===== config.mk =====
export PLATFORM = ihp-sg13g2
export DESIGN_NAME = subterranean_squeezer
export DESIGN_NICKNAME = d
export VERILOG_FILES = /design/src/rtl/subterranean_squeezer.sv
export SDC_FILE = /design/constraint.sdc
export NUM_CORES = 1
export LEC_CHECK = 0
export ABC_AREA = 1
export BUFFER_PORTS_ARGS = -buffer_cell sg13g2_buf_4
export CAP_MARGIN = 40
export CORE_MARGIN = 30
export CORE_UTILIZATION = 60
export CTS_BUF_LIST = sg13g2_buf_4
export CTS_CLUSTER_DIAMETER = 30
export DETAILED_ROUTE_END_ITERATION = 12
export GPL_ROUTABILITY_DRIVEN = 0
export PLACE_DENSITY = 0.87
export SKIP_CTS_REPAIR_TIMING = 1
export SLEW_MARGIN = 40
export SYNTH_ARGS = -nofsm -noshare
export SYNTH_HDL_FRONTEND = slang
export SYNTH_HIERARCHICAL = 1
export SYNTH_SLANG_ARGS = --single-unit

===== constraint.sdc =====
create_clock -name clk -period 2 [get_ports clk]
set_input_delay 0.1 -clock clk [delete_from_list [all_inputs] [get_ports clk]]
set_output_delay 0.1 -clock clk [all_outputs]
set_load 0.02 [all_outputs]

===== src/rtl/subterranean_squeezer.sv =====
// Output-side controller for the Subterranean 2.0 duplex: loads a state, runs blank
// rounds, then squeezes 32-bit words out through a valid/ready stream.

module subterranean_round (
  input  logic [256:0] a,
  input  logic [32:0]  din,
  output logic [256:0] o,
  output logic [31:0]  dout
);
  localparam int N = 257;

  // Position of duplex/extract lane j is 176^j mod 257 (176 = 12^4).
  function automatic int extract_pos(input int j);
    int r;
    r = 1;
    for (int k = 0; k < j; k++) r = (r * 176) % N;
    return r;
  endfunction

  function automatic int inject_lane(input int idx);
    int r;
    int res;
    r   = 1;
    res = -1;
    for (int j = 0; j < 33; j++) begin
      if (r == idx && res < 0) res = j;
      r = (r * 176) % N;
    end
    return res;
  endfunction

  logic [N-1:0] chi;
  logic [N-1:0] theta;
  logic [N-1:0] pi_s;
  logic [N-1:0] inj;

  genvar i;
  genvar j;

  // chi with iota folded into bit 0, then theta and pi.
  for (i = 0; i < N; i++) begin : g_step
    if (i == 0) begin : g_iota
      assign chi[i] = ~(a[i] ^ (~a[(i + 1) % N] & a[(i + 2) % N]));
    end else begin : g_chi
      assign chi[i] = a[i] ^ (~a[(i + 1) % N] & a[(i + 2) % N]);
    end
    assign theta[i] = chi[i] ^ chi[(i + 3) % N] ^ chi[(i + 8) % N];
    assign pi_s[i]  = theta[(12 * i) % N];
  end

  for (i = 0; i < N; i++) begin : g_inj
    localparam int LANE = inject_lane(i);
    if (LANE >= 0) begin : g_on
      assign inj[i] = din[LANE];
    end else begin : g_off
      assign inj[i] = 1'b0;
    end
  end

  assign o = pi_s ^ inj;

  for (j = 0; j < 32; j++) begin : g_ext
    localparam int P = extract_pos(j);
    assign dout[j] = a[P] ^ a[N - P];
  end
endmodule

module subterranean_squeezer #(
  parameter int BLANK_ROUNDS = 8,
  parameter int CNT_WIDTH    = 16
) (
  input  logic                 clk,
  input  logic                 rst,
  input  logic [256:0]         load_state,
  input  logic [CNT_WIDTH-1:0] load_num_words,
  input  logic                 load_valid,
  output logic                 load_ready,
  output logic [31:0]          dout,
  output logic                 dout_valid,
  input  logic                 dout_ready,
  output logic                 busy,
  output logic                 done
);
  localparam int BW = (BLANK_ROUNDS < 1) ? 1 : $clog2(BLANK_ROUNDS + 1);
  localparam logic [BW-1:0]        BLANK_INIT = BW'(BLANK_ROUNDS);
  localparam logic [BW-1:0]        BLANK_ONE  = BW'(1);
  localparam logic [CNT_WIDTH-1:0] CNT_ONE    = CNT_WIDTH'(1);

  typedef enum logic [1:0] {
    S_IDLE,
    S_BLANK,
    S_SQUEEZE,
    S_DRAIN
  } fsm_t;

  fsm_t                 fsm_q, fsm_d;
  logic [256:0]         state_q, state_d;
  logic [CNT_WIDTH-1:0] cnt_q, cnt_d;
  logic [BW-1:0]        blank_q, blank_d;
  logic [31:0]          dout_d;
  logic                 dout_valid_d;
  logic                 done_d;

  logic [256:0] round_o;
  logic [31:0]  round_dout;

  subterranean_round u_round (
    .a    (state_q),
    .din  (33'h000000001),
    .o    (round_o),
    .dout (round_dout)
  );

  assign load_ready = (fsm_q == S_IDLE);
  assign busy       = (fsm_q != S_IDLE);

  always_comb begin
    // NOTE: every signal gets a default before the case so no path leaves it unassigned (no latches).
    fsm_d        = fsm_q;
    state_d      = state_q;
    cnt_d        = cnt_q;
    blank_d      = blank_q;
    dout_d       = dout;
    dout_valid_d = dout_valid;
    done_d       = 1'b0;

    unique case (fsm_q)
      S_IDLE: begin
        if (load_valid) begin
          state_d = load_state;
          cnt_d   = load_num_words;
          blank_d = BLANK_INIT;
          fsm_d   = (BLANK_ROUNDS == 0) ? S_SQUEEZE : S_BLANK;
        end
      end
      S_BLANK: begin
        state_d = round_o;
        blank_d = blank_q - BLANK_ONE;
        if (blank_q <= BLANK_ONE) fsm_d = S_SQUEEZE;
      end
      S_SQUEEZE: begin
        if (cnt_q == '0) begin
          // The last word may be consumed on this same edge.
          if (dout_ready) dout_valid_d = 1'b0;
          fsm_d = S_DRAIN;
        end else if (!dout_valid || dout_ready) begin
          dout_d       = round_dout;
          dout_valid_d = 1'b1;
          state_d      = round_o;
          cnt_d        = cnt_q - CNT_ONE;
        end
      end
      S_DRAIN: begin
        if (!dout_valid || dout_ready) begin
          dout_valid_d = 1'b0;
          done_d       = 1'b1;
          fsm_d        = S_IDLE;
        end
      end
      default: fsm_d = S_IDLE;
    endcase
  end

  // NOTE: sequential state uses non-blocking assignments so all registers update together.
  always_ff @(posedge clk) begin
    if (rst) begin
      fsm_q      <= S_IDLE;
      state_q    <= '0;
      cnt_q      <= '0;
      blank_q    <= '0;
      dout       <= '0;
      dout_valid <= 1'b0;
      done       <= 1'b0;
    end else begin
      fsm_q      <= fsm_d;
      state_q    <= state_d;
      cnt_q      <= cnt_d;
      blank_q    <= blank_d;
      dout       <= dout_d;
      dout_valid <= dout_valid_d;
      done       <= done_d;
    end
  end
endmodule

# Yosys cells after proc, flatten, opt, wreduce, memory -nomap -nowiden

Cells that the tools add are included.

$add $sub $neg: 2
Order comparisons: 1
Equal/unequal tests: 11
Muxes and demuxes: 21
Bitwise operators: 1321
Reduce and logical (&&, ||, !) cells: 16

Operators with widths:

| operator              | number |
|---|---|
| $xor 1x1->1           | 803 |
| $mux 257              | 3 |
| $pmux 257 s3          | 1 |
| $not 1->1             | 261 |
| $and 1x1->1           | 257 |
| $mux 16               | 3 |
| $pmux 16 s2           | 1 |
| $logic_not 16->1      | 1 |
| $reduce_and 4->1      | 4 |
| $sub 16x1->16 const B | 1 |
| $ne 2x2->1 const B    | 6 |
| $mux 2                | 4 |
| $pmux 2 s4            | 1 |
| $pmux 4 s2            | 1 |
| $reduce_bool 2->1     | 4 |
| $ne 3x3->1 const B    | 2 |
| $mux 1                | 5 |
| $eq 2x2->1 const B    | 2 |
| $le 4x1->1 const B    | 1 |
| $mux 4                | 1 |
| $sub 4x1->4 const B   | 1 |
| $reduce_and 3->1      | 1 |
| $reduce_bool 3->1     | 1 |
| $eq 2x1->1 const B    | 1 |
| 6 further kinds       | 6 |

Register bits after elaboration: 313
Input bits: 277
Output and inout bits: 36
Word-level logic and storage cells: 1379

# Depth between registers and ports, before layout

Gate-level depths: netlist (run 1).

Depth in word-level cells: 9
Gate-level depth with buffers: 17
Mapped depth without buffers: 13

# Modules after synthesis

The synthesis (run 1) kept the hierarchy.

By module, submodules not included:

| module                | instances | cells each | area an instance (um2) | sequential area each (um2) |
|---|---|---|---|---|
| subterranean_squeezer | 1         | 2605       | 38603.2                | 15333.5 |
| subterranean_round    | 1         | 3217       | 36186.4                | 0.0 |

# Worst setup path before layout (run 1)

Ideal clock, no wire load.

Path type: register to register
From: register cnt_q[0]
To: register state_q[100]
Library setup time: 0.118 ns
Data arrival time: 1.555 ns
Required time: 1.882 ns
Setup slack: 0.326 ns
Cell stages (with the launch flop): 18
Buffers on the path: 7
Clock period less this slack: 1.674 ns
Cells stage by stage: dfrbpq_1 > buf_8 > nor2_2 > nand4_1 > buf_4 > nor3_2 > nand4_1 > buf_4 > nor3_2 > nand2_2 > buf_8 > nand2_2 > nor2b_2 > buf_16 > buf_16 > buf_16 > nand2_2 > nor2b_2

Word-level cells in the longest chain between the ends: 3

Ends and longest elaborated chain:

| element                    | line | text |
|---|---|---|
| from (decl)                | 98   | `logic [CNT_WIDTH-1:0] cnt_q, cnt_d;` |
| from (signal assigned)     | 177  | `cnt_q <= cnt_d;` |
| $logic_not 16->1           | 142  | `if (cnt_q == '0) begin` |
| $ne 2x2->1 (no line)       | n/a  |  |
| $reduce_and 4->1 (no line) | n/a  |  |
| to (signal assigned)       | 176  | `state_q <= state_d;` |
| to (decl)                  | 97   | `logic [256:0] state_q, state_d;` |

Every way passes these cells.
A chain may end at the register's enable or synchronous reset.

# Final worst setup path (run 1)

From: register cnt_q[0]
To: register state_q[246]

The elaborated chain is that of the path after synthesis.

==> results of run 1 <==
[registers in the layout, indices dropped and copies added (netlist names)]
| register | count |
|---|---|
| cnt_q | 16 |
| done | 1 |
| state_q | 257 |
| blank_q | 4 |
| dout | 32 |
| fsm_q | 2 |
| dout_valid | 1 |
[layout by cell type (no fill, tap or decap), drive strengths merged]
cell and n:
nand2 2703, nor2b 267, dlygate4sd3 277, antennanp 1, xnor2 302, a21oi 15, tielo 64, nor2 108
xor2 96, inv 725, tiehi 315, nor3 41, nand4 7, nand3 431, buf 742, o21ai 265
nand2b 261, dfrbpq 313
[critical path, cell delays in order (launching register included)]
cell and delay (ps):
dfrbpq_1 200, nor2_2 100, nand4_1 150, nor3_2 140
nand4_1 180, nor3_2 180, nand2_2 100, nand3_1 80
buf_8 110, buf_8 100, buf_8 100, buf_1 190
nand2_1 90, nand2_1 60, nor2b_1 40
[logic make-up after synthesis]
logic type      synth area share [%]
flops                          20.50
other cells                  0.01941
xor+xnor                       7.724
compound gates                 3.404
simple gates                   49.61
buf+inv                        18.74
[layer usage]
metal   vias up  global-route usage, %  routed length (um)
Metal1    19510                      -                   -
Metal2    17790                  33.12               89680
Metal3     2498                  22.49               84910
Metal4       61                  1.309               21330
Metal5        -                0.08505                 606
[area by class of cell]
type	count	area (um2)
Tie cell	379	2751
Clock buffer	129	1872
Timing Repair Buffer	890	12120
Inverter	642	5421
Fill cell	6195	40500
Clock inverter	83	584.2
Sequential cell	313	15330
Multi-Input combinational cell	4496	45440
Antenna cell	1	5.443
[worst min-delay path by stage]
stage | startpoint | end | slack, ps | cells past startpoint
2_1_floorplan | dout_ready | done$_SDFF_PP0_ | 280 | 2
3_5_place_dp | rst | dout[11]$_SDFFE_PP0P_ | 260 | 2
5_1_grt | load_num_words[9] | cnt_q[9]$_SDFFE_PP0P_ | 110 | 5
6_report | load_state[230] | state_q[230]$_SDFFE_PP0P_ | 200 | 5
3_3_place_gp | rst | dout[8]$_SDFFE_PP0P_ | 260 | 2
4_1_cts | rst | dout[6]$_SDFFE_PP0P_ | -350 | 2
[cell usage after synthesis]
cell	n
buf_1	72
nand3_1	431
nand2b_2	1
o21ai_1	265
nor2b_1	36
tiehi	1
tielo	1
nor2_2	1
nand2_2	1845
dfrbpq_1	313
nor2_1	107
xnor2_1	302
inv_1	310
xor2_1	96
buf_8	184
buf_2	30
nor3_1	39
nand4_1	7
a21oi_2	1
nand2b_1	260
inv_8	68
nor2b_2	231
nand2_1	858
buf_4	10
buf_16	73
inv_2	103
a21oi_1	14
nor3_2	2
inv_4	161
[through the flow]
step	std cells	util, %
floorplan	6199	-
global placement	6434	61.55
detailed placement	6435	61.56
CTS	6647	63.54
global route	6932	67.34
finish	6933	67.34
==> summary.txt, run 1 <==
Finish
  • Final Instance Area: 83520 um2
  • Area Overhead vs Synth: 11.68%
  • Share of layout cells above drive strength 1: 43.70%
  • Final nets: 7125

CTS
  • TritonCTS buffer count: 126
  • Clock root buffer master: buf_4
  • H-tree depth: 4
  • Clk buf depth: 3
  • Clock Pin Slew Worst Setup and Hold Paths: 40 ps
  • Clock sink count: 313
  • CTS tree: done
  • Skew-Pair Late Insertion Delay: 570 ps

Logic synthesis
  • Area contributors post-synth: nand2_2 27%, dfrbpq_1 21%, nand2_1 8.3%, xnor2_1 5.9%, buf_8 5.8%
  • Share of Yosys cell area claimed by the top area cell type: 26.86%
  • Register bit total from synthesis: 313
  • Syn avg cell area: 12.85 um2
  • YS warnings: 4
  • Cells after synthesis: 5822
  • Register area share after synthesis: 20.50%
  • Synth unique cells: 29
  • Post-Syn Area: 74790 um2
  • Most area-hungry cell type in the Yosys netlist: nand2_2

Place
  • DP Wirelength: 163.4 mm
  • Port bufs: 312
  • Post-Place Setup Slack: 39.79 ps
  • Post-DP Area: 76350 um2

Worst setup path
  • CP Max Fanout: 8
  • Internal reg-to-reg setup slack: 50 ps
  • CP Launch Point: cnt_q[0]$_SDFFE_PP0P_
  • Critical Path RT: 2430 ps
  • Crit Path Category: reg2reg
  • CP Capture Type: flop
  • Startpoint Class: flop
  • Worst reg-to-reg path cell count: 14
  • Worst EP arrival: 2370 ps
  • Worst r2r src: cnt_q[0]$_SDFFE_PP0P_
  • RR Endpoint: state_q[246]$_SDFFE_PP0P_
  • Crit path capture: state_q[246]$_SDFFE_PP0P_

Drt
  • Vias per Instance: 5.748
  • Drt pass-1 iters: 5
  • Initial DRC Count: 3607
  • Via count: 39.85k
  • Post-route DRC violation count: 0
  • Routed len/inst: 28.35 um
  • Routed WL: 196.5 mm
  • Antenna viol nets, final: 0

Floorplan
  • Effective utilization at floorplan: 60.30%
  • # IOs: 313
  • Row count: 93
  • Die W: 413.1 um
  • CORE AREA: 124000 um2
  • Tap cells: 0
  • Die footprint: 170600 um2
  • Die outline height: 413.1 um

Timing
  • Worst slew pin tran: 477.2 ps
  • Slew headroom: 80.97%
  • Max-fanout violation count: 1
  • Final slew viol count: 0
  • Final setup viols: 0
  • Total Neg Setup Slack: 0 ps
  • Final min period: 1947 ps
  • Final Hold Vio Count: 0
  • Fmax: 513.7 MHz
  • Worst setup margin: 53.16 ps
  • Hold Slack: 202.5 ps
  • Tcrit/Tclk final: 97.34%
  • Clk_skew: 44.05 ps

Global route
  • Initial antenna violation count: 4
  • Vias in the first global route: 35.30k
  • Total track usage: 13.97%
  • First-pass GRT wire length: 270.3 mm
  • Largest net degree at the start of global routing: 17
  • Overflow after GRT: 0

Hold path
  • Min-delay worst type: in2reg

Status
  • Failing checks: fanout limit
  • Run status: finished, violations left

Run
  • Max Cap Viol: 0
Power of run 1 is left out: the tool's default activity adds up to more than one toggle a clock period on the data nets, which glitch-free logic cannot reach.
==> run 2, diff against run 1 <==
==> constraint.sdc (replaced) <==
create_clock -name clk -period 2 [get_ports clk]
set_input_delay 0.6 -clock clk [delete_from_list [all_inputs] [get_ports clk]]
set_output_delay 0.6 -clock clk [all_outputs]
set_load 0.02 [all_outputs]
==> run 2 against run 1 <==
The run still ends with fanout limit unresolved. Maximum frequency is 3.6% higher. Sequential share of layout area rose by 1.1 points. Die area is the same. Routed wire length is 4.2% lower. Clock-buffer cell count did not move. Cell count decreased by 4.1%. Via count fell by 5.2%. Worst hold slack better by 26 ps. Non-clock buffer count decreased by 279. Largest cell class unchanged. Highest routed layer unchanged.
==> summary.txt, run 2 (synthesis gave the netlist of run 1 again) <==
Status
  • Run status: finished, violations left
  • Failing checks: fanout limit

Drt
  • Post-route DRC violation count: 0
  • Routed wl Metal3: 82.86 mm
  • Routed len/inst: 28.30 um
  • Via count: 37.80k
  • Vias per Instance: 5.684
  • Initial DRC Count: 3046
  • Antenna viol nets, final: 0
  • Routed WL: 188.2 mm
  • Metal4 routed WL: 18.94 mm
  • Drt pass-1 iters: 5
  • Routed length on Metal2: 85.67 mm

Place
  • DP Wirelength: 163.1 mm
  • Port bufs: 312

Worst setup path
  • CP peak stage delay: 210 ps
  • CP dominant cell by count: nand2_2
  • Worst path slowest cell: dfrbpq_1
  • Critical-path cell list: nor2_2 -> nand4_1 -> nor3_2 -> nand4_1 -> nor3_2 -> nand2_2 -> nand3_1 -> buf_8 -> buf_1 -> buf_2 -> nand2_2 -> nand2_2 -> nor2b_2
  • Crit-path leading delay family: simple AND/OR/NAND/NOR gates
  • Startpoint Class: flop
  • CP Max Fanout: 8
  • WP buf/inv: 3
  • Critical Path RT: 2440 ps
  • Crit Path Category: reg2reg
  • CP Capture Type: flop
  • Worst EP arrival: 2310 ps

CTS
  • Skew-Pair Late Insertion Delay: 590 ps
  • CTS tree: done
  • Clock root buffer master: buf_4
  • H-tree depth: 4
  • TritonCTS buffer count: 120
  • Clock Pin Slew Worst Setup and Hold Paths: 40 ps
  • Clock sink count: 313
  • Clk buf depth: 3

Timing
  • Final min period: 1878 ps
  • Final slew viol count: 0
  • Slew headroom: 82.90%
  • Max-fanout violation count: 1
  • Worst slew pin tran: 428.9 ps
  • Final Hold Vio Count: 0
  • Fmax: 532.4 MHz
  • Final setup viols: 0
  • Tcrit/Tclk final: 93.92%
  • Hold Slack: 228.0 ps
  • Clk_skew: 57.78 ps

Global route
  • Largest net degree at the start of global routing: 17
  • Overflow after GRT: 0
  • Vias in the first global route: 35.44k
  • Initial antenna violation count: 2
  • First-pass GRT wire length: 270.6 mm
  • Total track usage: 13.97%

Finish
  • Most frequent cells in the layout: 1846 x nand2_2, 857 x nand2_1, 472 x buf_4, 431 x nand3_1, 330 x inv_1
  • Area Overhead vs Synth: 5.575%
  • Largest Register: state_q
  • Fin util: 63.66%
  • Share of layout cells above drive strength 1: 45.41%
  • Max FFs per register: 257
  • Commonest non-fill, non-tap cell in the layout: nand2_2
  • Final nets: 6840
  • Largest regs: state_q: 257 flops, dout: 32 flops, cnt_q: 16 flops

Hold path
  • Min-delay worst type: in2reg

Floorplan
  • Die W: 413.1 um
  • CORE AREA: 124000 um2
  • Row count: 93
  • Die outline height: 413.1 um
  • Die footprint: 170600 um2
  • Tap cells: 0
  • # IOs: 313
  • Effective utilization at floorplan: 60.30%

Run
  • Max Cap Viol: 0
[run 2: final timing paths]
path | start | to | slack, ps | depth (start not counted)
min reg2reg | dout[19]$_SDFFE_PP0P_ | dout[19]$_SDFFE_PP0P_ | 310 | 2
max reg2reg | cnt_q[0]$_SDFFE_PP0P_ | state_q[77]$_SDFFE_PP0P_ | 120 | 13
min | rst | dout[10]$_SDFFE_PP0P_ | 230 | 2
max | cnt_q[0]$_SDFFE_PP0P_ | state_q[77]$_SDFFE_PP0P_ | 120 | 13
[run 2: per-stage QoR]
stage / cells / TNS, ps / cell area [um2] / worst slack (ps)
after floorplan: 6199 / 0 / 77530 / 326.3
after global placement: 6439 / 0 / 76350 / 174.5
after detailed placement: 6439 / 0 / 76350 / 125.4
after CTS: 6646 / 0 / 78860 / 91.32
after global routing: 6648 / -2141 / 78950 / -47.75
final: 6650 / 0 / 78960 / 121.6
[run 2: routing by layer]
metal	up-vias	GRT usage, %	part of all wire, %
Metal4	41	1.734	10
Metal1	18930	-	-
Metal3	2082	22.40	44
Metal2	16750	32.79	46
Metal5	-	0.1127	0.40
[run 2: layout make-up]
cell class                 count  area [um2]
multi-input combinational   4496       45430
clock inverter                78       635.0
antenna                        2       10.89
clock buffer                 129        1872
sequential                   313       15330
tie                          379        2751
timing repair buffer         611        7503
inverter                     642        5421
fill                        6642       45060
[run 2: worst reg2reg max path, stage delays in order (launching register included)]
cell and delay, ps:
dfrbpq_1 210, nor2_2 100, nand4_1 150, nor3_2 170, nand4_1 200, nor3_2 140, nand2_2 90, nand3_1 110
buf_8 140, buf_1 150, buf_2 170, nand2_2 70, nand2_2 40, nor2b_2 30
Power of run 2 is left out for the same reason.
==> run 3, diff against run 2 <==
--- a/config.mk
+++ b/config.mk
@@ -6,15 +6,17 @@
 export NUM_CORES = 1
 export LEC_CHECK = 0
 export ABC_AREA = 1
+export ABC_CLOCK_PERIOD_IN_PS = 2000
 export BUFFER_PORTS_ARGS = -buffer_cell sg13g2_buf_4
 export CAP_MARGIN = 40
 export CORE_MARGIN = 30
-export CORE_UTILIZATION = 60
+export CORE_UTILIZATION = 35
 export CTS_BUF_LIST = sg13g2_buf_4
 export CTS_CLUSTER_DIAMETER = 30
 export DETAILED_ROUTE_END_ITERATION = 12
 export GPL_ROUTABILITY_DRIVEN = 0
-export PLACE_DENSITY = 0.87
+export PLACE_DENSITY = 0.58
+export REMOVE_ABC_BUFFERS = 1
 export SKIP_CTS_REPAIR_TIMING = 1
 export SLEW_MARGIN = 40
 export SYNTH_ARGS = -nofsm -noshare
==> run 3 against run 2 <==
The flow still finishes with violations (fanout limit). Routed wire length up 8.0%. Maximum frequency up 0.51%. Die area up 60%. Setup slack better by 9.6 ps. Non-clock buffer count up 42. Sequential share of layout area down 0.25 points. Core utilization down 26 points. First-iteration DRC count down 37%. Critical path type unchanged. Critical endpoint is now state_q[139]$_SDFFE_PP0P_.
==> summary.txt, run 3 (synthesis gave the netlist of run 1 again) <==
Drt
  • Routed WL: 203.3 mm
  • Routed len/inst: 30.16 um
  • Initial DRC Count: 1909
  • Via count: 35.77k
  • Vias per Instance: 5.307
  • Antenna viol nets, final: 0
  • Drt pass-1 iters: 5
  • Post-route DRC violation count: 0

CTS
  • H-tree depth: 5
  • Skew-Pair Late Insertion Delay: 620 ps
  • TritonCTS buffer count: 173
  • CTS tree: done
  • Clock root buffer master: buf_4
  • Clock sink count: 313
  • Clock Pin Slew Worst Setup and Hold Paths: 30 ps
  • Clk buf depth: 4

Finish
  • Area Overhead vs Synth: 6.960%
  • Commonest non-fill, non-tap cell in the layout: nand2_2
  • Largest regs: state_q: 257 flops, dout: 32 flops, cnt_q: 16 flops
  • Largest Register: state_q
  • Final Instance Area: 80000 um2
  • Final nets: 6935
  • Share of layout cells above drive strength 1: 45.10%
  • Most frequent cells in the layout: 1845 x nand2_2, 858 x nand2_1, 505 x buf_4, 431 x nand3_1, 364 x inv_1
  • Max FFs per register: 257
  • Fin util: 37.57%

Timing
  • Fmax: 535.1 MHz
  • Slew headroom: 84.64%
  • Hold Slack: 284.8 ps
  • Worst slew pin tran: 385.2 ps
  • Clk_skew: 27.81 ps
  • Final slew viol count: 0
  • Max-fanout violation count: 1
  • Final setup viols: 0
  • Final min period: 1869 ps
  • Final Hold Vio Count: 0
  • Tcrit/Tclk final: 93.44%
  • RSZ-0062 raised after global routing: no

Worst setup path
  • Critical Path RT: 2480 ps
  • CP Max Fanout: 8
  • Crit Path Category: reg2reg
  • Worst reg-to-reg path cell count: 13
  • Worst r2r src: cnt_q[3]$_SDFFE_PP0P_
  • Worst EP arrival: 2350 ps
  • RR Endpoint: state_q[139]$_SDFFE_PP0P_
  • Startpoint Class: flop
  • Internal reg-to-reg setup slack: 130 ps
  • CP Capture Type: flop

Global route
  • Initial antenna violation count: 1
  • Vias in the first global route: 36.05k
  • Total track usage: 9.429%
  • Largest net degree at the start of global routing: 17
  • Overflow after GRT: 0
  • First-pass GRT wire length: 284.0 mm

Floorplan
  • CORE AREA: 212900 um2
  • Row count: 122
  • Die outline height: 522.3 um
  • Die W: 522.3 um
  • Effective utilization at floorplan: 35.12%
  • Die footprint: 272800 um2
  • Tap cells: 0
  • # IOs: 313

Run
  • Max Cap Viol: 0

Status
  • Failing checks: fanout limit
  • Run status: finished, violations left

Hold path
  • Min-delay worst type: in2reg
  • Hold path startpoint: load_num_words[11]
  • Hold depth: 5
  • Worst Hold Endpoint: cnt_q[11]$_SDFFE_PP0P_

Place
  • Post-DP Area: 76780 um2
  • DP Wirelength: 177.2 mm
  • Port bufs: 312
-- run 3: changes by cell type in the layout (fill, tap and decap cells not counted), sizes merged --
| cell | before | now |
|---|---|---|
| antennanp | 2 | 1 |
| buf | 740 | 830 |
| inv | 720 | 721 |
-- run 3: final cells by class --
class	instances	area, um2
antenna	1	5.443
clock buffer	177	2569
clock inverter	79	486.3
fill	14280	133000
inverter	642	5421
multi-input combinational	4496	45430
sequential	313	15340
tie	379	2751
timing repair buffer	653	7994
-- run 3: worst max-delay path by stage --
stage	start	end
floorplan	dout_ready	state_q[223]$_SDFFE_PP0P_
global route	cnt_q[2]$_SDFFE_PP0P_	state_q[42]$_SDFFE_PP0P_
finish	cnt_q[3]$_SDFFE_PP0P_	state_q[139]$_SDFFE_PP0P_
global placement	load_valid	state_q[92]$_SDFFE_PP0P_
CTS	cnt_q[0]$_SDFFE_PP0P_	state_q[116]$_SDFFE_PP0P_
detailed placement	load_valid	state_q[114]$_SDFFE_PP0P_
-- run 3: worst max-delay path, stage by stage, from the launching register on --
cell,delay [ps]
dfrbpq_1,200
inv_1,50
nand4_1,180
nor3_2,110
nand4_1,180
nor3_2,160
nand2_2,110
nand3_1,80
buf_8,140
buf_1,190
buf_2,210
nand2_2,70
nand2_2,40
nor2b_2,30
-- run 3: metrics by stage --
| stage | setup TNS [ps] | instances | worst slack (ps) |
|---|---|---|---|
| floorplan | -2013610 | 5830 | -7640 |
| global placement | 0 | 6465 | 101.3 |
| detailed placement | -715.2 | 6468 | -94.11 |
| CTS | -85.55 | 6724 | -18.42 |
| global route | 0 | 6739 | 0.1241 |
| finish | 0 | 6740 | 131.2 |
-- run 3: routing by layer --
layer / track usage, % / vias to the layer above / share of wire [%] / wire length (um)
Metal1: - / 19160 / - / -
Metal2: 20.50 / 15900 / 47 / 95670
Metal3: 17.23 / 711 / 50 / 101000
Metal4: 0.2101 / 2 / 3.2 / 6550
Metal5: 0 / - / 0.0069 / 14
Power of run 3 is left out for the same reason.
